$ cat config.mk
export PLATFORM = asap7
export DESIGN_NAME = logarithm
export DESIGN_NICKNAME = d
export VERILOG_FILES = /design/src/rtl/logarithm_pkg.sv /design/src/rtl/log_lut.sv /design/src/rtl/logarithm.sv
export SDC_FILE = /design/constraint.sdc
export NUM_CORES = 1
export LEC_CHECK = 0
export ABC_AREA = 1
export BUFFER_PORTS_ARGS = -buffer_cell BUFx2_ASAP7_75t_R
export CAP_MARGIN = 20
export CORE_MARGIN = 1
export CORE_UTILIZATION = 65
export CORNER = BC
export DETAILED_ROUTE_END_ITERATION = 8
export GPL_TIMING_DRIVEN = 0
export PLACE_DENSITY = 0.82
export SLEW_MARGIN = 10
export SYNTH_ARGS = -nofsm -noshare
export SYNTH_HDL_FRONTEND = slang
export SYNTH_SLANG_ARGS = --single-unit
$ cat constraint.sdc
# times in ps, capacitances in fF
create_clock -name clk -period 1620 [get_ports clk]
set_clock_uncertainty 20 [all_clocks]
set_input_delay 81 -clock clk [delete_from_list [all_inputs] [get_ports clk]]
set_output_delay 81 -clock clk [all_outputs]
set_load 1 [all_outputs]
$ cat src/rtl/logarithm_pkg.sv
// rtl/logarithm_pkg.sv - shared widths, state encoding and ln(1+2^-k) table for the log unit
package logarithm_pkg;

    localparam int ITER = 17;
    localparam int GW   = 4;
    localparam int YW   = 22;
    localparam int AW   = 21;
    localparam int KW   = 5;

    typedef logic [1:0] state_t;
    localparam state_t ST_IDLE = 2'd0;
    localparam state_t ST_CALC = 2'd1;
    localparam state_t ST_FIN  = 2'd2;

    localparam logic [YW-1:0] P_ONE = 22'h10_0000;

    // round(ln(1+2^-k) * 2^20) for k = 0..16
    localparam logic [AW-1:0] LN_TABLE [ITER] = '{
        21'hB1721, 21'h67CC9, 21'h391FF, 21'h1E270,
        21'h0F852, 21'h07E0A, 21'h03F81, 21'h01FE0,
        21'h00FF8, 21'h007FE, 21'h00400, 21'h00200,
        21'h00100, 21'h00080, 21'h00040, 21'h00020,
        21'h00010
    };

endpackage

$ cat src/rtl/log_lut.sv
// rtl/log_lut.sv - combinational ROM from iteration index to ln(1+2^-k) in 1.20 format
module log_lut
    import logarithm_pkg::*;
(
    input  logic [KW-1:0] i_k,
    output logic [AW-1:0] o_ln
);

    // Indices past the last iteration read as zero so the finalize cycle adds nothing.
    always_comb begin
        o_ln = '0;
        if (i_k < KW'(ITER)) begin
            o_ln = LN_TABLE[i_k];
        end
    end

endmodule

$ cat src/rtl/logarithm.sv
// rtl/logarithm.sv - iterative ln(y) for 2.16 operands via multiplicative normalization
module logarithm
    import logarithm_pkg::*;
(
    input  logic        clk,
    input  logic        rst,
    input  logic        start,
    input  logic [1:0]  intpart,
    input  logic [15:0] fracpart,
    output logic        done,
    output logic [15:0] lnx,
    output logic        ovf,
    output logic        err
);

    state_t          r_state;
    state_t          w_next;
    logic [KW-1:0]   r_k;
    logic [YW-1:0]   r_y;
    logic [YW-1:0]   r_p;
    logic [AW-1:0]   r_acc;
    logic [YW:0]     w_t;
    logic            w_take;
    logic [AW-1:0]   w_lk;
    logic [17:0]     w_r;
    logic            w_err_cond;
    logic            w_load;
    logic            w_step;
    logic            w_finish;

    log_lut u_lut (
        .i_k  (r_k),
        .o_ln (w_lk)
    );

    always_ff @(posedge clk or posedge rst) begin
        if (rst) begin
            r_state <= ST_IDLE;
        end else begin
            r_state <= w_next;
        end
    end

    // CALC runs k = 0..ITER-1 as iterations and k = ITER as the finalize cycle.
    always_comb begin
        w_next = r_state;
        case (r_state)
            ST_IDLE, ST_FIN: if (start) w_next = ST_CALC;
            ST_CALC:         if (r_k == KW'(ITER)) w_next = ST_FIN;
            default:         w_next = ST_IDLE;
        endcase
    end

    always_comb begin
        w_load   = 1'b0;
        w_step   = 1'b0;
        w_finish = 1'b0;
        case (r_state)
            ST_IDLE, ST_FIN: w_load = start;
            ST_CALC: begin
                if (r_k == KW'(ITER)) w_finish = 1'b1;
                else                  w_step   = 1'b1;
            end
            default: ;
        endcase
    end

    always_comb begin
        if (r_k == '0) w_t = {r_p, 1'b0};
        else           w_t = {1'b0, r_p} + {1'b0, (r_p >> r_k)};
    end

    assign w_take     = (w_t <= {1'b0, r_y});
    assign w_r        = {1'b0, r_acc[AW-1:4]} + {17'd0, r_acc[3]};
    assign w_err_cond = (r_y[YW-1:YW-2] == 2'b00);

    always_ff @(posedge clk or posedge rst) begin
        if (rst) begin
            r_k   <= '0;
            r_y   <= '0;
            r_p   <= '0;
            r_acc <= '0;
            done  <= 1'b0;
            lnx   <= '0;
            ovf   <= 1'b0;
            err   <= 1'b0;
        end else if (w_load) begin
            r_k   <= '0;
            r_y   <= {intpart, fracpart, {GW{1'b0}}};
            r_p   <= P_ONE;
            r_acc <= '0;
            done  <= 1'b0;
            ovf   <= 1'b0;
            err   <= 1'b0;
        end else if (w_step) begin
            if (w_take) begin
                r_p   <= w_t[YW-1:0];
                r_acc <= r_acc + w_lk;
            end
            r_k <= r_k + KW'(1);
        end else if (w_finish) begin
            done <= 1'b1;
            if (w_err_cond) begin
                lnx <= '0;
                err <= 1'b1;
            end else if (w_r >= 18'h10000) begin
                lnx <= 16'hFFFF;
                ovf <= 1'b1;
            end else begin
                lnx <= w_r[15:0];
            end
        end
    end

endmodule
# Yosys cells after proc, flatten, opt, wreduce, memory -nomap -nowiden
# Memories as Yosys holds them, arrays and structs flattened.
# Index checks and enable logic that the tools add are counted.
# word_totals
register_bits	87
romBits	672
wordCells	78
mem_count	1
# op_classes
addsub	4
order_cmp	4
eq_ne	7
n_shift	1
mux	34
bitwise	3
reduce_logical	15
# memory_table
memory	depth	width	rd	rd_ports_with_merged_regs	wr	line_no	source
(no name shown)	32	21	1	0	0	log_lut.sv:13	o_ln = LN_TABLE[i_k];
# op_table
cell	count
21-bit 2-to-1 mux	6
22-bit 2-to-1 mux	3
16-bit 2-to-1 mux	2
22-bit by 22-bit adder with 23-bit output	1
23-bit by 22-bit less-or-equal comparator with 1-bit output	1
23-bit 2-to-1 mux	1
22-bit by 5-bit >> shifter with 22-bit output	1
21-bit adder	1
17-bit by 1-bit adder with 18-bit output	1
18-bit by 17-bit >= comparator with 1-bit output (second input constant)	1
1-bit 2-to-1 mux	17
5-bit 2-to-1 mux	2
2-bit nonzero test	5
6-bit >= comparator (second input constant)	1
2-bit inequality test (second input constant)	3
5-bit NOT with 6-bit output	1
2-bit AND reduction	3
3-bit AND reduction	2
5-bit by 1-bit adder with 5-bit output (second input constant)	1
5-bit equality test (second input constant)	1
5-bit logical NOT	1
5-bit < comparator (second input constant)	1
2-bit logical NOT	2
2-bit 2-to-1 mux	2
other kinds (7)	8

# Longest topological paths before layout
# Gate-level depths: netlist of the first run.
# logic_depth
ltp_word	9
depth_mapped	30
ltp_nobuf	26

# Cells and area by module
# A second synthesis of the first run with hierarchy kept.
# hier_totals
hier_cells	1534
area_unflattened_um2	173.108
# modules_own_cells
mod	n_inst	cells_each	area_per_inst_um2	seq_area_each_um2
logarithm	1	1455	164.608	32.980
log_lut	1	79	8.500	0.000

# Worst setup path before layout of the first run
# Ideal clock, no wire load.
# synth_path
kind	register to register
from	register r_k[3]
to	register r_acc[19]
setup_time_ps	15.0
arrival_ps	496.2
slack_ps	1088.8
stages_incl_launch_ff	29
path_buffers	4
cell_sequence	DFFASRHQNx1 > BUFx3 > AND2x2 > BUFx2 > BUFx2 > AO32x1 > BUFx2 > AO21x1 > FAx1 > INVx1 > OA21x2 > AO21x1 > FAx1 > INVx1 > NAND3x1 > AOI21x1 > NAND2x1 > AOI21x1 > INVx1 > OA21x2 > INVx1 > AO21x1 > AOI21x1 > INVx1 > AO21x1 > XNOR2x2 > NOR2x1 > NAND3x1 > NAND2x2
# synth_between
elab_chain_len	9
# synth_lines
element	line_no	source
start, declared	logarithm.sv:18	logic [KW-1:0] r_k;
start signal, assigned	logarithm.sv:100	r_k <= r_k + KW'(1);
branches (longest 9 deep; another with 22-bit by 22-bit adder with 23-bit output)	--	
end signal, assigned	logarithm.sv:98	r_acc <= r_acc + w_lk;
end, declared	logarithm.sv:21	logic [AW-1:0] r_acc;
# Parallel ways; which one is timed is not known. The select of a mux whose other input is x is not followed.
# A chain may end at the register's enable or synchronous reset.

# Final worst setup path of the first run
# Ends and elaborated chain as after synthesis.

==> impl_metrics.json, run 1 <==
{
  "status": "complete, no violations",
  "synth-xor-area-share": 0.0421,
  "m2_length_um": 1390,
  "final_area_um2": 188,
  "syn_area_per_cell_um2": 0.116,
  "place_area_um2": 186,
  "cts_tree": "done",
  "wl_per_cell_um": 2.37,
  "nets": 1673,
  "arrival_ps": 605,
  "wl_m3_um": 2260,
  "cp.required_ps": 1639,
  "synth_comb_area_leader": "simple AND/OR/NAND/NOR gates",
  "finalCriticalPeriod_ps": 586,
  "ctsHoldBuffers": 0,
  "m4WireLength_um": 471,
  "n_antenna_cell": 0,
  "synth_compound_area_frac": 0.311,
  "antenna_left": 0,
  "final.setup.tns_ps": 0,
  "cp-start-kind": "flip-flop",
  "die_area_um2": 339,
  "numCtsBuffers": 9,
  "crit_type": "reg -> reg",
  "cts_resized": 0,
  "worst_slew_pin_slew_ps": 96.6,
  "via_per_inst": 7.74,
  "setup_viol": 0,
  "syn_to_final_growth_pct": 7.30,
  "critical-path-max-stage-delay_ps": 46,
  "max_slew_margin": 0.698,
  "first_global_vias": 12300,
  "io_pins": 40,
  "clk_latency_ps": 54,
  "clockBufferDepth": 2,
  "path_max_fanout": 10,
  "routabilityCongestion": 0.628,
  "cp_common_cell": "INVx1",
  "rows": 60,
  "clk_pin_slew_ps": 27,
  "cpMaxStageDelayCell": "DFFASRHQNx1",
  "drt-initial-drc-count": 276,
  "synth_warnings": 1,
  "yosysSeqAreaShare": 0.188,
  "clock.fmax_mhz": 1710,
  "drc": 0,
  "worstSetupEndpointType": "flip-flop",
  "grt_pass1_wl_um": 6460,
  "portBuffers": 39,
  "hold_violations": 0,
  "syn-instance-count": 1511,
  "synth_fa_ha_area_frac": 0.00349,
  "die-height_um": 18.4,
  "min_period_over_period": 0.362,
  "grt_max_degree": 36,
  "drtPass1Iterations": 4,
  "yosys.area_share.simple": 0.352,
  "cts_sinks": 87,
  "regToRegSetupSlack_ps": 1034,
  "min_path_type": "in -> async",
  "initial_core_util": 0.661,
  "synth-seq-cells": 87,
  "drive_gt1_frac": 0.230,
  "drt-total-wl_um": 4200,
  "rsz0062_at_grt": "false",
  "hpwl_um": 3490,
  "h-tree-depth": 3,
  "grtUsageTotal": 0.149,
  "ys_types": 38,
  "die_x_um": 18.4,
  "finalMaxSlewViolations": 0,
  "syn-cell-area_um2": 175,
  "cap_violations": 0,
  "vias": 13700,
  "cts_setup_buffers": 0,
  "cts-root-buf": "BUFx4",
  "grt_overflow_total": 0,
  "coreArea_um2": 265
}
-- layer usage --
layer	GRT usage	vias to the layer above	share of wire
M1	-	5094	-
M2	0.336	7566	0.33
M3	0.336	995	0.54
M4	0.0216	81	0.11
M5	0.0253	0	0.020
M6	0	0	0
M7	0	-	0
-- metrics by stage --
step / hold WS, ps / std cells / setup WS, ps / utilization
floorplan: 27.5 / 1597 / 1089 / -
global placement: 27.9 / 1756 / 1047 / 0.699
detailed placement: 28.1 / 1758 / 1043 / 0.702
CTS: 17.2 / 1774 / 1038 / 0.709
global route: 16.0 / 1774 / 1012 / 0.709
finish: 16.2 / 1774 / 1034 / 0.709
-- cell usage in the layout, fill, tap and decap left out, drive strengths merged --
master,count
AND2,64
AND3,62
AO21,85
AO22,1
AO221,19
AO32,3
AOI21,148
AOI211,1
AOI221,1
BUF,116
CKINVDC,2
DFFASRHQN,87
FA,3
INV,238
NAND2,191
NAND3,63
NOR2,190
NOR3,8
OA21,29
OA211,2
OAI21,195
OAI22,1
OR2,6
OR3,6
TIEHI,87
XNOR2,4
XOR2,42
-- synth_stat cells (all sizes together) --
library cell | instances | share of area
NOR2 | 190 | 0.10
OA21 | 29 | 0.017
AO22 | 1 | 0.00075
AO221 | 19 | 0.016
INV | 234 | 0.062
OR2 | 6 | 0.0030
AOI221 | 1 | 0.0012
XNOR2 | 4 | 0.0037
OAI21 | 195 | 0.13
AO21 | 85 | 0.043
NOR3 | 8 | 0.0073
AOI211 | 1 | 0.0010
OR3 | 6 | 0.0030
AND3 | 62 | 0.031
DFFASRHQN | 87 | 0.19
AOI21 | 148 | 0.099
OA211 | 2 | 0.0013
BUF | 65 | 0.042
TIEHI | 1 | 0.00025
FA | 3 | 0.0035
OAI22 | 1 | 0.00083
AND2 | 64 | 0.032
XOR2 | 42 | 0.038
NAND2 | 191 | 0.11
NAND3 | 63 | 0.058
AO32 | 3 | 0.0020
-- critical path, delay by kind of cell (launching register included) --
family	cells	cell delay [ps]
DFF	1	46
buffers and inverters	9	171
and+or+nand+nor	6	88
adders and majority gates	2	36
xor gates and xnor gates	1	19
AOI/OAI and AO/OA	10	185
-- kinds of logic (layout without fill, tap and decap cells) --
logic type,count (synthesis),count (layout)
AND/OR/NAND/NOR,590,590
AO/OA/AOI/OAI,485,485
other,1,87
adder cells (fa/ha/maj),3,3
buffers and inverters,299,356
flip-flops,87,87
XOR/XNOR,46,46
-- layout make-up --
type                    count  area [um^2]
repair buffers             41         3.48
tie cells                  87         3.81
flip-flops and latches     87         33.0
fillers                  1460         77.0
clock inverters             6         1.05
plain buffers              65         7.30
clock buffers              10        0.991
multi-input cells        1124          124
well taps                 120         3.50
inverters                 234         10.8
-- path summary, 6_finish.rpt --
path / cells past startpoint / start / end
worst max register to register: 28 / r_k[3] / r_acc[19]
min in group clk: 2 / fracpart[3] / r_y[7]
worst min register to register: 2 / lnx[15] / lnx[15]
worst min-delay path: 2 / rst / r_y[20]
worst max-delay path: 28 / r_k[3] / r_acc[19]
max in group asynchronous: 4 / rst / r_k[2]
-- flip-flops by register name (all words and copies together), names as in the netlist --
register,flops
r_state,2
r_acc,21
lnx,16
r_y,18
err,1
ovf,1
done,1
r_k,5
r_p,22
Power of run 1 is left out: the tool's default activity adds up to more than one toggle a clock period on the data nets, which glitch-free logic cannot reach.
==> run 2, diff against run 1 <==
--- a/config.mk
+++ b/config.mk
@@ -5,15 +5,15 @@
 export SDC_FILE = /design/constraint.sdc
 export NUM_CORES = 1
 export LEC_CHECK = 0
-export ABC_AREA = 1
+export ABC_AREA = 0
 export BUFFER_PORTS_ARGS = -buffer_cell BUFx2_ASAP7_75t_R
 export CAP_MARGIN = 20
 export CORE_MARGIN = 1
-export CORE_UTILIZATION = 65
+export CORE_UTILIZATION = 64
 export CORNER = BC
 export DETAILED_ROUTE_END_ITERATION = 8
 export GPL_TIMING_DRIVEN = 0
-export PLACE_DENSITY = 0.82
+export PLACE_DENSITY = 0.81
 export SLEW_MARGIN = 10
 export SYNTH_ARGS = -nofsm -noshare
 export SYNTH_HDL_FRONTEND = slang
==> constraint.sdc (replaced) <==
# times in ps, capacitances in fF
create_clock -name clk -period 600 [get_ports clk]
set_clock_uncertainty 20 [all_clocks]
set_input_delay 30 -clock clk [delete_from_list [all_inputs] [get_ports clk]]
set_output_delay 30 -clock clk [all_outputs]
set_load 1 [all_outputs]
==> run 2 against run 1 <==
  * The flow now finishes with violations (hold timing)
  * Critical endpoint unchanged
  * Cell area down 11%
  * Critical path depth down 3
  * Via count down 4.4%
  * Wire length is 4.5% lower
==> impl_metrics.json, run 2 <==
{
  "finalCriticalPeriod_ps": 597,
  "fill_cells": 1209,
  "vias": 13100,
  "final_common_cell": "BUFx2",
  "max_slew_margin": 0.652,
  "worst_slew_pin_slew_ps": 111,
  "grt_overflow_total": 0,
  "largest_reg_flops": 22,
  "cp-start-kind": "flip-flop",
  "numCtsBuffers": 9,
  "synthArstFlopShare": 1.00,
  "multi_input_area_um2": 105,
  "syn_to_final_growth_pct": 13.2,
  "ys_types": 43,
  "cts_tree": "done",
  "synth_warnings": 1,
  "grtUsageTotal": 0.157,
  "synth-seq-cells": 87,
  "setup_viol": 0,
  "clk_latency_ps": 52,
  "cp.required_ps": 617,
  "syn_area_per_cell_um2": 0.123,
  "yosysMostFrequentCell": "AO21x1",
  "yosysSeqAreaShare": 0.224,
  "final-seq-area_um2": 33.0,
  "die_x_um": 17.2,
  "layout_common_cells": "125 x BUFx2, 96 x AO21x1, 92 x INVx1, 87 x DFFASRHQNx1, 87 x TIEHIx1",
  "clk_pin_slew_ps": 27,
  "violations": "hold timing",
  "top_register": "r_p",
  "die-height_um": 17.2,
  "ys.flop_type": "DFFASRHQNx1",
  "synth_commonest_cells": "98 x AO21x1, 97 x INVx1, 87 x DFFASRHQNx1",
  "routabilityCongestion": 0.733,
  "drtPass1Iterations": 4,
  "via_per_inst": 8.67,
  "die_area_um2": 295,
  "status": "finished, violations left",
  "first_global_vias": 11300,
  "regToRegSetupSlack_ps": 3,
  "clockBufferDepth": 2,
  "drc": 0,
  "clock.fmax_mhz": 1670,
  "cts_sinks": 87,
  "wl_per_cell_um": 2.65,
  "io_pins": 40,
  "top_regs": "r_p x22, r_acc x21, r_y x18",
  "grt_pass1_wl_um": 5940,
  "drt-initial-drc-count": 471,
  "synth.top_cell.area_share": 0.224,
  "path_delay_family": "compound AO/OA/AOI/OAI gates",
  "hold_violations": 2,
  "nets": 1424,
  "synth_area_leaders": "DFFASRHQNx1 22%, AO21x1 5.8%, OA21x2 5.3%",
  "cap_violations": 0,
  "syn-instance-count": 1202,
  "coreArea_um2": 225,
  "grt_max_degree": 34,
  "reg2reg_depth": 25,
  "portBuffers": 39,
  "netlist.top_cell.by_area": "DFFASRHQNx1",
  "arrival_ps": 614,
  "syn-cell-area_um2": 147,
  "timing.hold.ws_ps": -0.648,
  "min_path_type": "in -> async",
  "antenna_left": 0,
  "min_period_over_period": 0.995,
  "h-tree-depth": 3,
  "crit_type": "reg -> reg",
  "path_max_fanout": 10,
  "drt-total-wl_um": 4010,
  "cp_common_cell": "BUFx3",
  "worstSetupEndpointType": "flip-flop",
  "finalMaxSlewViolations": 0,
  "hpwl_um": 3030,
  "initial_core_util": 0.656,
  "cpMaxStageDelayCell": "DFFASRHQNx1",
  "reg2reg_to": "r_acc[19]",
  "rows": 55,
  "critical-path-max-stage-delay_ps": 47,
  "reg2reg_from": "r_k[2]",
  "path_buf_inv": 6,
  "cts-root-buf": "BUFx4",
  "drive_gt1_frac": 0.427,
  "n_antenna_cell": 0
}
-- run 2: changes by cell type in the layout (fill, tap and decap cells not counted), sizes merged, moves of 44 or more --
| cell | delta |
|---|---|
| OAI21 | -159 |
| NOR2 | -153 |
| AOI21 | -137 |
| INV | -136 |
| NAND2 | -116 |
| BUF | +73 |
| OA211 | +61 |
| OR3 | +58 |
| NAND3 | -54 |
| OA21 | +47 |
| OR2 | +44 |
| XNOR2 | +44 |
-- run 2: cell type report --
class | instances | area share
Tap cell | 110 | 0.0192
Sequential cell | 87 | 0.198
Inverter | 98 | 0.0266
Multi-Input combinational cell | 939 | 0.628
Clock inverter | 5 | 0.00393
Timing Repair Buffer | 102 | 0.0493
Clock buffer | 11 | 0.00795
Buffer | 76 | 0.0450
Tie cell | 87 | 0.0228
-- run 2: timing repair --
item,in CTS,in global routing
gates resized for setup,23,42
setup endpoints to repair,2,42
endpoints found under the hold margin,48,0
hold buffers,45,0
setup buffers,4,12
pin swaps,6,11
cloned,0,0
-- run 2: metal layers --
layer | track usage | part of all wire | wire length [um]
M6 | 0 | 0.0022 | 9
M2 | 0.349 | 0.31 | 1260
M5 | 0.0351 | 0.030 | 120
M3 | 0.347 | 0.52 | 2080
M4 | 0.0283 | 0.14 | 544
M7 | 0 | 0 | 0
-- run 2: logic make-up (layout without fill, tap and decap cells) --
family / Yosys count / count (layout) / share of synthesized area
AO/OA/AOI/OAI: 420 / 420 / 0.339
XOR/XNOR: 70 / 70 / 0.0764
adder cells (fa/ha/maj): 26 / 26 / 0.0246
buffers and inverters: 175 / 292 / 0.0687
flip-flops: 87 / 87 / 0.224
other: 1 / 87 / 0.000297
AND/OR/NAND/NOR: 423 / 423 / 0.268
-- run 2: metrics by stage --
step	instance area [um^2]	instances	setup slack, ps	util	TNS [ps]
2_1_floorplan	151	1288	0.308	-	0
3_3_place_gp	157	1437	-32.9	0.700	-39.8
3_5_place_dp	158	1439	-36.5	0.703	-46.6
4_1_cts	164	1503	-0.899	0.730	-1.47
5_1_grt	167	1515	-2.75	0.743	-3.22
6_report	167	1515	2.82	0.743	0
-- run 2: worst max path at each step --
stage | from | end | slack [ps] | cells past startpoint
after floorplan | r_k[0] | r_acc[19] | 0.3 | 28
after global placement | r_k[0] | r_acc[19] | -33 | 28
after detailed placement | r_k[0] | r_acc[19] | -37 | 28
after CTS | r_k[1] | r_p[11] | -0.9 | 20
after global routing | r_k[2] | r_acc[19] | -3 | 25
final | r_k[2] | r_acc[19] | 3 | 25
-- run 2: worst min-delay path, delay by kind of cell --
family	cells	cell delay (ps)
buf+inv	4	73
Power of run 2 is left out for the same reason.
==> run 3, diff against run 2 <==
--- a/config.mk
+++ b/config.mk
@@ -9,11 +9,12 @@
 export BUFFER_PORTS_ARGS = -buffer_cell BUFx2_ASAP7_75t_R
 export CAP_MARGIN = 20
 export CORE_MARGIN = 1
-export CORE_UTILIZATION = 64
+export CORE_UTILIZATION = 65
 export CORNER = BC
+export CTS_CLUSTER_DIAMETER = 30
 export DETAILED_ROUTE_END_ITERATION = 8
 export GPL_TIMING_DRIVEN = 0
-export PLACE_DENSITY = 0.81
+export PLACE_DENSITY = 0.82
 export SLEW_MARGIN = 10
 export SYNTH_ARGS = -nofsm -noshare
 export SYNTH_HDL_FRONTEND = slang
==> constraint.sdc (replaced) <==
# times in ps, capacitances in fF
create_clock -name clk -period 740 [get_ports clk]
set_clock_uncertainty 20 [all_clocks]
set_input_delay 37 -clock clk [delete_from_list [all_inputs] [get_ports clk]]
set_output_delay 37 -clock clk [all_outputs]
set_load 2 [all_outputs]
==> run 3 against run 2 <==
  * The run now ends clean
  * Core utilization fell by 1.1 points
  * Wire length barely moved
  * First-iteration DRC count fell by 17%
  * Cell count fell by 1.2%
  * Sequential share of layout area rose by 0.44 points
  * Hold slack improved by 2.5 ps
  * Non-clock buffer count fell by 18
  * Fmax fell by 9.1%
  * Flip-flop and latch count did not move
  * Critical endpoint unchanged
==> impl_metrics.json, run 3 (synthesis results as in run 2) <==
{
  "io_pins": 40,
  "grtUsageTotal": 0.166,
  "top_register": "r_p",
  "grt_overflow_total": 0,
  "finalCriticalPeriod_ps": 657,
  "rsz0062_at_grt": "false",
  "worst_slew_pin_slew_ps": 110,
  "cpMaxStageDelayCell": "DFFASRHQNx1",
  "place_area_um2": 158,
  "drtPass1Iterations": 4,
  "cts-root-buf": "BUFx4",
  "min_path_cells": 4,
  "clock.fmax_mhz": 1520,
  "numCtsBuffers": 9,
  "path_max_fanout": 10,
  "vias": 13100,
  "crit_type": "reg -> reg",
  "drc": 0,
  "wl_per_cell_um": 2.68,
  "fill_cells": 1210,
  "n_antenna_cell": 0,
  "via_per_inst": 8.76,
  "min_period_over_period": 0.887,
  "antenna_left": 0,
  "cp.required_ps": 759,
  "fin_util": 0.732,
  "cts_resized": 0,
  "portBuffers": 39,
  "cap_violations": 0,
  "clk_pin_slew_ps": 23,
  "cp_common_cell": "MAJx2",
  "drt-total-wl_um": 4010,
  "finalMaxSlewViolations": 0,
  "clk_latency_ps": 52,
  "setup_viol": 0,
  "worstSetupEndpointType": "flip-flop",
  "final_area_um2": 163,
  "h-tree-depth": 3,
  "cts_tree": "done",
  "hpwl_um": 3050,
  "first_global_vias": 11600,
  "final_common_cell": "BUFx2",
  "coreArea_um2": 223,
  "grt_pass1_wl_um": 6030,
  "reg2reg_depth": 26,
  "largest_reg_flops": 22,
  "drt-initial-drc-count": 389,
  "final.setup.tns_ps": 0,
  "clockBufferDepth": 2,
  "die_x_um": 17.1,
  "nets": 1406,
  "syn_to_final_growth_pct": 10.8,
  "cp-start-kind": "flip-flop",
  "hold_violations": 0,
  "die-height_um": 17.1,
  "die_area_um2": 291,
  "drive_gt1_frac": 0.410,
  "top_regs": "r_p x22, r_acc x21, r_y x18",
  "status": "complete, no violations",
  "rows": 55,
  "routabilityCongestion": 0.728,
  "critical-path-max-stage-delay_ps": 42,
  "layout_common_cells": "145 x BUFx2, 98 x AO21x1, 96 x INVx1, 87 x DFFASRHQNx1, 87 x TIEHIx1",
  "max_slew_margin": 0.656,
  "min_path_type": "in -> reg",
  "initial_core_util": 0.661,
  "arrival_ps": 676,
  "grt_max_degree": 32,
  "cts_sinks": 87
}
-- run 3: cell types whose count changed in the layout (fill, tap and decap cells not counted), sizes merged --
cell | previous run | this run
BUF | 189 | 171
CKINVDC | 1 | 2
INV | 102 | 101
-- run 3: final timing paths --
check	slack, ps	to	start
worst max-delay path	83	r_acc[19]	r_k[0]
worst max register to register	83	r_acc[19]	r_k[0]
worst min-delay path	2	r_y[4]	fracpart[0]
worst min register to register	18	r_acc[1]	r_acc[1]
max in group asynchronous	619	r_p[4]	rst
min in group asynchronous	8	r_p[21]	rst
-- run 3: final cells by class --
cell class                      instances  area [um^2]  share of cell area
Tie cell                               87         3.81              0.0233
Clock buffer                           11         1.39             0.00848
Inverter                               98         4.32              0.0264
Multi-Input combinational cell        939          104               0.639
Tap cell                              110         3.21              0.0196
Sequential cell                        87         33.0               0.202
Buffer                                 77         5.83              0.0357
Clock inverter                          5        0.948             0.00580
Timing Repair Buffer                   83         6.55              0.0401
-- run 3: timing repair --
action / 4_1_cts / 5_1_grt
hold buffers: 42 / 0
hold endpoints to repair: 46 / 0
setup buffers: 0 / 0
-- run 3: metrics by stage --
| step | cells | setup WS, ps | hold slack, ps |
|---|---|---|---|
| 2_1_floorplan | 1288 | 134 | 16.9 |
| 3_3_place_gp | 1437 | 101 | 17.9 |
| 3_5_place_dp | 1439 | 100 | 18.2 |
| 4_1_cts | 1497 | 94.5 | 0.598 |
| 5_1_grt | 1497 | 74.5 | 0.0714 |
| 6_report | 1497 | 83.3 | 1.82 |
-- run 3: worst max-delay path: cells and delay by family (launching register included) --
kind,cells,cell delay (ps)
AOI/OAI and AO/OA,8,169
adders and majority gates,7,153
buffers and inverters,6,146
and+or+nand+nor,5,100
DFF,1,42
-- run 3: per-layer routing --
layer / vias up / routed length [um] / track usage
M1: 4655 / - / -
M2: 7088 / 1210 / 0.353
M3: 1219 / 2120 / 0.375
M4: 131 / 557 / 0.0400
M5: 14 / 113 / 0.0333
M6: 0 / 12 / 0
M7: - / 0 / 0
Power of run 3 is left out for the same reason.
